$ cat src/rtl/ro_counter_array.sv
// Gated ring-oscillator edge counter array: counts synchronised rising edges per
// channel over a programmable window and exposes the latched results as a byte stream.
module ro_counter_array #(
    parameter int CHANNELS = 4,
    parameter int CNT_W    = 16,
    parameter int WIN_W    = 16
) (
    input  logic                clk,
    input  logic                rst,
    input  logic [CHANNELS-1:0] ro_in,
    input  logic [WIN_W-1:0]    win_len,
    input  logic                start,
    input  logic                stop,
    input  logic                mode,
    input  logic                shift,
    output logic [7:0]          dout,
    output logic                running,
    output logic                done,
    output logic [CHANNELS-1:0] overflow
);

    typedef enum logic [1:0] {S_IDLE, S_COUNT, S_LATCH} state_t;

    state_t                          r_state, w_next;
    logic [CHANNELS-1:0]             r_sync1, r_sync2, r_sync3;
    logic [CHANNELS-1:0]             w_edge;
    logic [CHANNELS-1:0][CNT_W-1:0]  r_cnt;
    logic [CHANNELS*CNT_W-1:0]       r_result;
    logic [CHANNELS-1:0]             r_ovf;
    logic [WIN_W-1:0]                r_win, r_cyc;
    logic                            r_mode;
    logic                            w_accept, w_win_end, w_clear, w_count_en;

    assign w_edge     = r_sync2 & ~r_sync3;
    assign w_accept   = (r_state == S_IDLE) && start && !stop && (win_len != '0);
    assign w_win_end  = (r_cyc == r_win - 1'b1);
    assign w_count_en = (r_state == S_COUNT) && !stop;

    always_ff @(posedge clk or posedge rst) begin
        if (rst) begin
            r_sync1 <= '0;
            r_sync2 <= '0;
            r_sync3 <= '0;
        end else begin
            r_sync1 <= ro_in;
            r_sync2 <= r_sync1;
            r_sync3 <= r_sync2;
        end
    end

    always_ff @(posedge clk or posedge rst) begin
        if (rst) r_state <= S_IDLE;
        else     r_state <= w_next;
    end

    always_comb begin
        w_next  = r_state;
        w_clear = 1'b0;
        case (r_state)
            S_IDLE: begin
                if (w_accept) begin
                    w_next  = S_COUNT;
                    w_clear = 1'b1;
                end
            end
            S_COUNT: begin
                if (stop)           w_next = S_IDLE;
                else if (w_win_end) w_next = S_LATCH;
            end
            S_LATCH: begin
                if (r_mode && !stop) begin
                    w_next  = S_COUNT;
                    w_clear = 1'b1;
                end else begin
                    w_next  = S_IDLE;
                end
            end
            default: w_next = S_IDLE;
        endcase
    end

    always_ff @(posedge clk or posedge rst) begin
        if (rst) begin
            r_win  <= '0;
            r_mode <= 1'b0;
        end else if (w_accept) begin
            r_win  <= win_len;
            r_mode <= mode;
        end
    end

    always_ff @(posedge clk or posedge rst) begin
        if (rst)                    r_cyc <= '0;
        else if (w_clear)           r_cyc <= '0;
        else if (r_state == S_COUNT) r_cyc <= r_cyc + 1'b1;
    end

    // Overflow is sticky across continuous restarts; only an accepted start clears it.
    always_ff @(posedge clk or posedge rst) begin
        if (rst) begin
            r_cnt <= '0;
            r_ovf <= '0;
        end else begin
            if (w_accept) r_ovf <= '0;
            for (int unsigned ch = 0; ch < CHANNELS; ch++) begin
                if (w_clear) begin
                    r_cnt[ch] <= '0;
                end else if (w_count_en && w_edge[ch]) begin
                    if (r_cnt[ch] == '1) r_ovf[ch] <= 1'b1;
                    else                 r_cnt[ch] <= r_cnt[ch] + 1'b1;
                end
            end
        end
    end

    always_ff @(posedge clk or posedge rst) begin
        if (rst)                     r_result <= '0;
        else if (r_state == S_LATCH) r_result <= r_cnt;
        else if (shift)              r_result <= r_result >> 8;
    end

    assign dout     = r_result[7:0];
    assign running  = (r_state != S_IDLE);
    assign done     = (r_state == S_LATCH);
    assign overflow = r_ovf;

endmodule

$ cat config.mk
export PLATFORM = asap7
export DESIGN_NAME = ro_counter_array
export DESIGN_NICKNAME = d
export VERILOG_FILES = /design/src/rtl/ro_counter_array.sv
export SDC_FILE = /design/constraint.sdc
export NUM_CORES = 1
export LEC_CHECK = 0
export BUFFER_PORTS_ARGS = -buffer_cell BUFx2_ASAP7_75t_R
export CAP_MARGIN = 0
export CORE_UTILIZATION = 46
export CORNER = TC
export DETAILED_ROUTE_END_ITERATION = 6
export PLACE_DENSITY = 0.62
export SKIP_LAST_GASP = 1
export SYNTH_ARGS = -nofsm -noshare
export SYNTH_HDL_FRONTEND = slang
export SYNTH_SLANG_ARGS = --single-unit
$ cat constraint.sdc
# times in ps, capacitances in fF
create_clock -name clk -period 1080 [get_ports clk]
set_input_delay 54 -clock clk [delete_from_list [all_inputs] [get_ports clk]]
set_output_delay 54 -clock clk [all_outputs]
set_load 1 [all_outputs]
==> results of run 1 <==
## layer usage
| layer | GRT usage | up-vias | wire [µm] |
|---|---|---|---|
| M7 | 0 | - | 0 |
| M6 | 0 | 0 | 0 |
| M5 | 0.0169 | 0 | 38 |
| M4 | 0.0212 | 38 | 155 |
| M3 | 0.169 | 351 | 1270 |
| M2 | 0.211 | 5141 | 1020 |
| M1 | - | 3270 | - |
## power breakdown
part	switching (mW)	leakage (nW)	internal, mW
Combinational	0.0587	64.4	0.0590
Sequential	0.0245	29.3	0.171
Clock	0.0718	7.77	0.0954
## cells in the mapped netlist
| cell type | n |
|---|---|
| OA21x2 | 25 |
| AND4x1 | 9 |
| AND2x4 | 1 |
| NAND3x1 | 1 |
| AND5x1 | 5 |
| NOR3x1 | 4 |
| DFFASRHQNx1 | 179 |
| AO21x1 | 25 |
| AND3x1 | 43 |
| AO221x1 | 39 |
| BUFx3 | 1 |
| OR3x1 | 53 |
| AO31x2 | 3 |
| OR2x2 | 18 |
| OR5x2 | 1 |
| AND2x2 | 70 |
| OR3x2 | 1 |
| OR5x1 | 14 |
| OA22x2 | 1 |
| BUFx2 | 58 |
| NAND2x1 | 61 |
| AO32x1 | 2 |
| OAI22x1 | 3 |
| TIEHIx1 | 1 |
| OR4x1 | 19 |
| INVx2 | 1 |
| AOI211x1 | 4 |
| OAI21x1 | 69 |
| OA211x2 | 23 |
| INVx1 | 70 |
| XNOR2x2 | 24 |
| AOI21x1 | 7 |
| XOR2x2 | 20 |
| NOR2x1 | 18 |
## final timing paths
kind | startpoint | endpoint | slack, ps | depth (start not counted)
max in group asynchronous | rst | overflow[0]$_DFF_PP0_ | 877 | 4
hold reg to reg | r_sync1[1]$_DFF_PP0_ | r_sync2[1]$_DFF_PP0_ | 46 | 1
setup / recovery | r_state[1]$_DFFE_PP0P_ | r_cnt[41]$_DFFE_PP0P_ | 507 | 6
hold / removal | rst | r_cnt[2]$_DFFE_PP0P_ | 7 | 3
min in group clk | mode | r_mode$_DFFE_PP0P_ | 7 | 3
setup reg to reg | r_state[1]$_DFFE_PP0P_ | r_cnt[41]$_DFFE_PP0P_ | 507 | 6
## critical path, stage by stage (launching register included)
cell	delay, ps
DFFASRHQNx1	84
INVx2	70
NAND2x1	35
INVx1	85
AOI21x1	124
BUFx3	91
AND4x1	49
## logic make-up (layout without fill, tap and decap cells)
logic type,Yosys count,count (layout),share of synthesized area
xor+xnor,44,44,0.0519
buf+inv,130,172,0.0547
compound gates,201,201,0.178
simple gates,318,318,0.215
flops,179,179,0.500
other cells,1,179,0.000322
## cell usage in the layout, fill, tap and decap left out, types with 2 or more instances in the layout
cell	netlist	routed
OAI22x1	3	3
AO31x2	3	3
AND2x2	70	70
NAND2x1	61	61
AND4x1	9	9
BUFx3	1	5
NOR3x1	4	4
XNOR2x2	24	24
INVx2	1	2
AOI211x1	4	4
XOR2x2	20	20
BUFx10	0	20
AO21x1	25	25
INVx3	0	2
OA21x2	25	25
OA211x2	23	23
AOI21x1	7	7
NOR2x1	18	18
INVx1	70	68
OAI21x1	69	69
OR3x1	53	53
AND5x1	5	5
TIEHIx1	1	179
AND3x1	43	43
INVx4	0	3
BUFx8	0	4
AO221x1	39	39
OR4x1	19	19
BUFx2	58	65
AO32x1	2	2
OR2x2	18	18
DFFASRHQNx1	179	179
OR5x1	14	14
## state kept, by name, summed over array words and instances (netlist names), 4 cells and up
signal    count
r_sync2       4
r_cnt        64
r_sync3       4
overflow      4
r_sync1       4
r_result     64
r_win        16
r_cyc        16
## cell type report
class                      instances  area share
inverter                          71      0.0206
sequential                       179       0.441
clock buffer                      26      0.0322
timing repair buffer              70      0.0360
multi-input combinational        563       0.393
tie                              179      0.0509
clock inverter                     5     0.00275
tap                              126      0.0239
==> results.md, run 1 <==
- Status: complete, no violations
- Max FO, Critical Path: about 50
- Utilization after layout: 0.529
- Fin cells: approximately 1,200
- DR vias: just under 9,000
- Footprint of the multi-input gates: approximately 61 µm²
- TritonCTS clock tree: built
- Largest area contributor in the netlist: DFFASRHQNx1
- Max_cap viols: 0
- Max Freq: 1750 MHz
- Register area share after synthesis: 0.500
- # rows: between 60 and 70
- # fillers: between 1,500 and 2,000
- Hold Slack: between 7 and 8 ps
- Yosys top cell area share: 0.500
- Post-DR wirelength/cell: between 2 and 2.5 µm
- Final worst path period need: 573 ps
- Global-route wire length before repair: a little over 4000 µm
- Pre-CTS worst setup slack: 505 ps
- Hold WC Path Type: in -> async
- Max-slew headroom: 0.220
- Design Area, Final: 154 µm²
- Nets: between 1,000 and 1,500
- Startpoint Class: flop
- Post-route setup slack: a little over 500 ps
- Final period util: 0.530
- GRT Resource Usage Total: 0.0850
- Clk_skew: 5.82 ps
- Via density: roughly 7.2
- Critical Path RT: 1146 ps
- CTS clk-pin slew, worst paths: between 15 and 20 ps
- Number of global-route vias before repair: between 8,000 and 9,000
- Fin. Hold Viols: 0
- Longest Clk Path Bufs: 2
- Slew @ Worst Pin: roughly 250 ps
- CTS H-tree lvls: 4
- Die Y: 19.2 µm
- # diodes: 0
- Ports: 40
- Tot Pwr: 0.481 mW
- Worst vdd ir: ~1.5 mV
- Residual DRC count: 0
- DRT antenna net count: 0
- Detailed placement HPWL: around 1600 µm
- Syn avg cell area: about 0.16 µm²
- Pwr Density: between 3000 and 4000 nW/µm²
- Detailed Routing Iterations Pass 1: 4
- GRT Residual Overflow: 0
- Fraction of layout cells with a size suffix above 1: 0.266
- Seq. cell area: between 60 and 70 µm²
- CTS Buf Count: 17
- FF+latch count, synth: between 150 and 200
- Synth Warn #: 1
- RSZ-0062 raised after global routing: no
- Die width: between 15 and 20 µm
- Routed wire length: approximately 2500 µm
- Hold_buf cts: 24
- Synth cell types: 34
- GP Congestion: ~0.52
- Synthesized area: roughly 140 µm²
- Cell count after synthesis: between 800 and 900
- Root Buffer: BUFx4
- Worst Path Arrival: around 640 ps
- Area growth syn-to-layout: 13.3%
- Placed cells: roughly 1,200
- Critical path class: reg -> reg
- Post-CTS setup buffers: 0
- Placeable Area: around 290 µm²
- Setup violations, final: 0
- Max-slew violations: 0
- Setup TNS: 0 ps
- Die area: 368 µm²
- DRT iter0 DRCs: between 300 and 400
- CTS resizes: 0
- Dpl cell area: 146 µm²
- Synth area leaders: DFFASRHQNx1 50%, OAI21x1 5.9%, AND2x2 4.5%
- Worst-Skew Late Latency: roughly 87 ps
- CP Capture Type: flop
- Starting Density: 0.467
- Largest net degree at the start of global routing: 105
- # port buffers: 39
- Clock sinks: 179
- Leakage: a little over 100 nW
Power figures use the tool's default switching activity.
==> run 2: changes to the inputs <==
==> constraint.sdc (replaced) <==
# times in ps, capacitances in fF
create_clock -name clk -period 540 [get_ports clk]
set_input_delay 27 -clock clk [delete_from_list [all_inputs] [get_ports clk]]
set_output_delay 27 -clock clk [all_outputs]
set_load 1 [all_outputs]
==> run 2 against run 1 <==
Routed wire length increased by 1.0%. Final cell count grew 3.6%. Non-clock buffer count is 45 higher. Flip-flop and latch count stayed put. Register-to-register slack got worse by 400 ps. Clock skew is 0.18 ps higher. Die area did not move. Sequential power grew 100%. Core utilization increased by 0.94 points. Largest power group unchanged. Largest cell class unchanged.
==> results.md, run 2 (synthesis results as in run 1) <==
- # rows: 63 (unchanged)
- Hold WC Path Type: in -> async (unchanged)
- Routed wire length: 2520 µm (was 2490 µm)
- Detailed Routing Iterations Pass 1: 5 (was 4)
- DRT antenna net count: 0 (unchanged)
- Slew @ Worst Pin: 288 ps (was 250 ps)
- Post-DR wirelength/cell: 1.99 µm (was 2.04 µm)
- Max-slew headroom: 0.100 (was 0.220)
- Cells along the critical path: INVx2 -> OR5x1 -> OR5x1 -> OR4x1 -> OR3x1 -> XOR2x2 -> AND2x4 (was INVx2 -> NAND2x1 -> INVx1 -> AOI21x1 -> BUFx3 -> AND4x1)
- Placed cells: 1,167 (was 1,162)
- Starting Density: 0.467 (unchanged)
- CP Capture Type: flop (unchanged)
- GP Congestion: 0.522 (was 0.519)
- Die width: 19.2 µm (unchanged)
- Pwr Density: 6130 nW/µm² (was 3120 nW/µm²)
- Area growth syn-to-layout: 15.3% (was 13.3%)
- Number of global-route vias before repair: 8,102 (was 8,028)
- # port buffers: 39 (unchanged)
- Final period util: 0.792 (was 0.530)
- Fraction of layout cells with a size suffix above 1: 0.295 (was 0.266)
- RSZ-0062 raised after global routing: no (unchanged)
- Root Buffer: BUFx4 (unchanged)
- Fin. Hold Viols: 0 (unchanged)
- CTS clk-pin slew, worst paths: 17 ps (about the same)
- Longest Clk Path Bufs: 2 (unchanged)
- Reg-to-reg slack, setup: 112 ps (was 507 ps)
- Status: complete, no violations (unchanged)
- Ports: 40 (unchanged)
- Residual DRC count: 0 (unchanged)
- TritonCTS clock tree: built (unchanged)
- Die Y: 19.2 µm (unchanged)
- Max_cap viols: 0 (unchanged)
- Via density: 7.10 (was 7.22)
- Setup violations, final: 0 (unchanged)
- Critical path class: reg -> reg (unchanged)
- Clock sinks: 179 (unchanged)
- Nets: 1,152 (was 1,107)
- Post-CTS setup buffers: 0 (unchanged)
- Critical Path RT: 606 ps (was 1146 ps)
- Detailed placement HPWL: 1640 µm (was 1610 µm)
- CTS H-tree lvls: 4 (unchanged)
- Worst-Skew Late Latency: 86 ps (was 87 ps)
- Critical R2R Launch: r_state[1]$_DFFE_PP0P_ (unchanged)
- Max-slew violations: 0 (unchanged)
- # diodes: 0 (unchanged)
- Worst vdd ir: 2.53 mV (was 1.47 mV)
- Max FO, Critical Path: 21 (was 49)
- Largest registers: r_cnt x64, r_result x64 (unchanged)
- Die area: 368 µm² (unchanged)
- R2R Path End: r_cyc[15]$_DFFE_PP0P_ (was r_cnt[41]$_DFFE_PP0P_)
- Critical path's largest stage delay: 83 ps (was 124 ps)
- Commonest cells after routing, fill and taps aside: 179 x DFFASRHQNx1, 179 x TIEHIx1, 107 x BUFx2 (was 179 x DFFASRHQNx1, 179 x TIEHIx1, 70 x AND2x2)
- Reg2Reg Depth: 7 (was 6)
- Most used cell, CP: OR5x1
- Max Freq: 2340 MHz (was 1750 MHz)
- CTS Buf Count: 17 (unchanged)
- Final worst path period need: 428 ps (was 573 ps)
- Setup TNS: 0 ps (unchanged)
- Fin cells: 1,263 (was 1,219)
- Largest net degree at the start of global routing: 89 (was 105)
- Startpoint Class: flop (unchanged)
- CTS resizes: 0 (unchanged)
- GRT Residual Overflow: 0 (unchanged)
- Worst Path Arrival: 494 ps (was 639 ps)
- GRT Resource Usage Total: 0.0843 (was 0.0850)
- Slowest cell on crit path: DFFASRHQNx1 (was AOI21x1)
- Clk_skew: 6.00 ps (was 5.82 ps)
- Leakage: 104 nW (was 101 nW)
- Placeable Area: 291 µm² (unchanged)
- DR vias: 8,961 (was 8,800)
- Global-route wire length before repair: 4030 µm (was 4040 µm)
- DRT iter0 DRCs: 309 (was 328)
-- run 2: cell count changes in the layout (fill, tap and decap cells not counted), sizes merged --
| cell | before | now |
|---|---|---|
| INV | 76 | 77 |
| BUF | 96 | 139 |
-- run 2: per-layer routing --
layer	part of all wire	track usage	wire [µm]	up-vias
M7	0	0	0	-
M6	0	0	0	0
M5	0.015	0.0159	37	0
M4	0.069	0.0179	173	36
M3	0.51	0.174	1290	411
M2	0.40	0.205	1010	5155
M1	-	-	-	3359
-- run 2: stage by stage --
| stage | worst slack (ps) | power, mW | util | area [µm²] | hold WS (ps) |
|---|---|---|---|---|---|
| final | 112 | 0.960 | 0.538 | 157 | 0.393 |
| after global routing | 98.0 | 0.990 | 0.538 | 157 | 4.16 |
| after CTS | 113 | 0.963 | 0.537 | 156 | 0.401 |
| after detailed placement | 119 | 0.630 | 0.504 | 147 | 32.5 |
| after global placement | 121 | 0.629 | 0.504 | 147 | 32.4 |
| after floorplan | 24.3 | 0.606 | - | 144 | 16.6 |
-- run 2: report_power, final --
part | leakage (nW) | internal [mW] | switching, mW
registers | 29.3 | 0.343 | 0.0503
logic | 67.6 | 0.129 | 0.120
clock network | 7.18 | 0.174 | 0.144
total | 104 | 0.645 | 0.315
-- run 2: worst max-delay path by stage --
stage / start / end / slack (ps) / depth (start not counted)
after floorplan: rst / overflow[0]$_DFF_PP0_ / 24 / 1
after global placement: r_state[1]$_DFFE_PP0P_ / r_cyc[15]$_DFFE_PP0P_ / 121 / 7
after detailed placement: r_state[1]$_DFFE_PP0P_ / r_cyc[15]$_DFFE_PP0P_ / 119 / 7
after CTS: r_state[1]$_DFFE_PP0P_ / r_cyc[15]$_DFFE_PP0P_ / 113 / 7
after global routing: r_state[1]$_DFFE_PP0P_ / r_cyc[15]$_DFFE_PP0P_ / 98 / 7
final: r_state[1]$_DFFE_PP0P_ / r_cyc[15]$_DFFE_PP0P_ / 112 / 7
-- run 2: critical path, delay by kind of cell (launching register included) --
kind | cells | cell delay [ps]
buffers and inverters | 1 | 45
DFF | 1 | 83
and+or+nand+nor | 5 | 242
xor gates and xnor gates | 1 | 37
-- run 2: final cells by class --
cell class,count,area (µm²)
tie,179,7.83
fill,1509,134
clock inverter,6,0.525
inverter,71,3.18
sequential,179,67.9
timing repair buffer,115,8.65
multi-input combinational,563,60.5
clock buffer,24,4.48
tap,126,3.67
-- run 2: timing repair --
item | CTS | global route
hold endpoints to repair | 109 | 3
endpoints found under the setup margin | 0 | 0
hold buffers | 63 | 3
==> run 3: changes to the inputs <==
==> constraint.sdc (replaced) <==
# times in ps, capacitances in fF
create_clock -name clk -period 430 [get_ports clk]
set_input_delay 21.5 -clock clk [delete_from_list [all_inputs] [get_ports clk]]
set_output_delay 21.5 -clock clk [all_outputs]
set_load 1 [all_outputs]
==> run 3 against run 2 <==
Core utilization is 0.42 points higher. Critical endpoint is now r_cnt[45]$_DFFE_PP0P_. Final area rose by 0.78%. Sequential share of layout area is 0.34 points lower. Global-route usage up 0.43 points. Largest cell class unchanged. Combinational power up 30%.
==> results.md, run 3 (synthesis results as in run 1) <==
- Ports: 40 (unchanged)
- CTS Buf Count: 17 (unchanged)
- Max-slew violations: 0 (unchanged)
- CTS H-tree lvls: 4 (unchanged)
- R2R Path End: r_cnt[45]$_DFFE_PP0P_ (was r_cyc[15]$_DFFE_PP0P_)
- CP bufs+invs: 0 (was 1)
- Startpoint Class: flop (unchanged)
- Setup TNS: 0 ps (unchanged)
- Hold Slack: 2.85 ps (was 0.393 ps)
- Post-DR wirelength/cell: 2.04 µm (was 1.99 µm)
- # fillers: 1,539 (was 1,509)
- Design Area, Final: 158 µm² (was 157 µm²)
- # diodes: 0 (unchanged)
- Number of global-route vias before repair: 8,464 (was 8,102)
- Largest net degree at the start of global routing: 104 (was 89)
- Clk_skew: 8.17 ps (was 6.00 ps)
- Global-route wire length before repair: 4200 µm (was 4030 µm)
- Final period util: 0.926 (was 0.792)
- GP Congestion: 0.537 (was 0.522)
- Max-slew headroom: 0.191 (was 0.100)
- Largest registers: r_cnt x64, r_result x64 (unchanged)
- Setup violations, final: 0 (unchanged)
- Die area: 368 µm² (unchanged)
- CTS clk-pin slew, worst paths: 19 ps (was 17 ps)
- Post-CTS setup buffers: 0 (unchanged)
- Most used cell, CP: OR5x1 (unchanged)
- Detailed placement HPWL: 1660 µm (was 1640 µm)
- Area growth syn-to-layout: 16.2% (was 15.3%)
- Fraction of layout cells with a size suffix above 1: 0.303 (was 0.295)
- RSZ-0062 raised after global routing: no (unchanged)
- Die width: 19.2 µm (unchanged)
- Part of the power in the clock network: 0.331 (about the same)
- Worst Path Arrival: 466 ps (was 494 ps)
- Die Y: 19.2 µm (unchanged)
- Detailed Routing Iterations Pass 1: 4 (was 5)
- Fin. Hold Viols: 0 (unchanged)
- DR vias: 9,101 (was 8,961)
- P_sw: 0.407 mW (was 0.315 mW)
- Critical Path RT: 498 ps (was 606 ps)
- Pwr Density: 7700 nW/µm² (was 6130 nW/µm²)
- Worst vdd ir: 3.70 mV (was 2.53 mV)
- GRT Resource Usage Total: 0.0886 (was 0.0843)
- CP Capture Type: flop (unchanged)
- Cells along the critical path: OR4x1 -> OR5x1 -> OAI21x1 -> OR5x1 -> OR3x1 -> XOR2x2 -> AND2x2 (was INVx2 -> OR5x1 -> OR5x1 -> OR4x1 -> OR3x1 -> XOR2x2 -> AND2x4)
- Clock sinks: 179 (unchanged)
- Starting Density: 0.467 (unchanged)
- Residual DRC count: 0 (unchanged)
- Largest delay share family, worst path: simple AND/OR/NAND/NOR gates (unchanged)
- Via density: 7.13 (was 7.10)
- Longest Clk Path Bufs: 2 (unchanged)
- Max_cap viols: 0 (unchanged)
- Slowest cell on crit path: OR5x1 (was DFFASRHQNx1)
- Seq pwr share: 0.403 (was 0.410)
- Critical R2R Launch: r_cnt[34]$_DFFE_PP0P_ (was r_state[1]$_DFFE_PP0P_)
- TritonCTS clock tree: built (unchanged)
- Dpl cell area: 148 µm² (was 147 µm²)
- Final worst path period need: 398 ps (was 428 ps)
- Sw frac: 0.335 (was 0.328)
- # port buffers: 39 (unchanged)
- Max Freq: 2510 MHz (was 2340 MHz)
- Pint: 0.808 mW (was 0.645 mW)
- DRT antenna net count: 0 (unchanged)
- GRT Residual Overflow: 0 (unchanged)
- Leakage: 106 nW (was 104 nW)
- CTS resizes: 0 (unchanged)
- Reg-to-reg slack, setup: 32 ps (was 112 ps)
- Max FO, Critical Path: 11 (was 21)
- Combinational power share: 0.266 (was 0.259)
- Hold WC Path Type: in -> async (unchanged)
- Critical path's largest stage delay: 75 ps (was 83 ps)
- Hold_buf cts: 70 (was 63)
- Worst-Skew Late Latency: 89 ps (was 86 ps)
- Status: complete, no violations (unchanged)
- Critical path class: reg -> reg (unchanged)
- Nets: 1,164 (was 1,152)
- DRT iter0 DRCs: 325 (was 309)
- Commonest cells after routing, fill and taps aside: 179 x DFFASRHQNx1, 179 x TIEHIx1, 111 x BUFx2 (was 179 x DFFASRHQNx1, 179 x TIEHIx1, 107 x BUFx2)
- Slew @ Worst Pin: 259 ps (was 288 ps)
- Placeable Area: 291 µm² (unchanged)
- Routed wire length: 2610 µm (was 2520 µm)
- # rows: 63 (unchanged)
- Reg2Reg Depth: 7 (unchanged)
- Root Buffer: BUFx4 (unchanged)
## run 3: final cells by class
type                            count  area [µm²]  area share
Clock inverter                      9       0.860     0.00545
Timing Repair Buffer              127        9.80      0.0620
Inverter                           71        3.19      0.0202
Tie cell                          179        7.83      0.0496
Clock buffer                       22        4.20      0.0266
Multi-Input combinational cell    563        60.5       0.383
Tap cell                          126        3.67      0.0233
Sequential cell                   179        67.9       0.430
## run 3: layer usage
layer / wire [µm] / vias up / part of all wire / track usage
M1: - / 3384 / - / -
M2: 1040 / 5292 / 0.40 / 0.210
M3: 1370 / 383 / 0.53 / 0.187
M4: 160 / 42 / 0.061 / 0.0184
M5: 42 / 0 / 0.016 / 0.0178
M6: 0 / 0 / 0 / 0
M7: 0 / - / 0 / 0
## run 3: worst reg2reg max path, stage delays in order (launching register included)
cell         delay (ps)
DFFASRHQNx1          75
OR4x1                58
OR5x1                76
OAI21x1              56
OR5x1                48
OR3x1                22
XOR2x2               23
AND2x2               19
## run 3: through the flow
step	std cells	util	power [mW]	setup slack [ps]
2_1_floorplan	1051	-	0.759	50.3
3_3_place_gp	1174	0.507	0.797	42.8
6_report	1276	0.542	1.22	31.9
5_1_grt	1276	0.542	1.26	22.6
4_1_cts	1275	0.542	1.22	37.8
3_5_place_dp	1174	0.507	0.799	41.1
## run 3: how the worst max path moves through the flow
| stage | start | to | slack (ps) | cells after the start |
|---|---|---|---|---|
| CTS | r_cnt[34]$_DFFE_PP0P_ | r_cnt[45]$_DFFE_PP0P_ | 38 | 7 |
| detailed placement | r_cnt[33]$_DFFE_PP0P_ | r_cnt[45]$_DFFE_PP0P_ | 41 | 7 |
| global placement | r_cnt[33]$_DFFE_PP0P_ | r_cnt[45]$_DFFE_PP0P_ | 43 | 7 |
| global route | r_cnt[34]$_DFFE_PP0P_ | r_cnt[45]$_DFFE_PP0P_ | 23 | 7 |
| finish | r_cnt[34]$_DFFE_PP0P_ | r_cnt[45]$_DFFE_PP0P_ | 32 | 7 |
| floorplan | r_state[1]$_DFFE_PP0P_ | r_cyc[15]$_DFFE_PP0P_ | 50 | 7 |
## run 3: power groups by stage
stage	sequential, mW	combinational (mW)	clock [mW]
6_report	0.490	0.324	0.402
5_1_grt	0.495	0.341	0.421
4_1_cts	0.490	0.323	0.408
3_5_place_dp	0.499	0.300	0
3_3_place_gp	0.498	0.299	0
2_1_floorplan	0.489	0.271	0
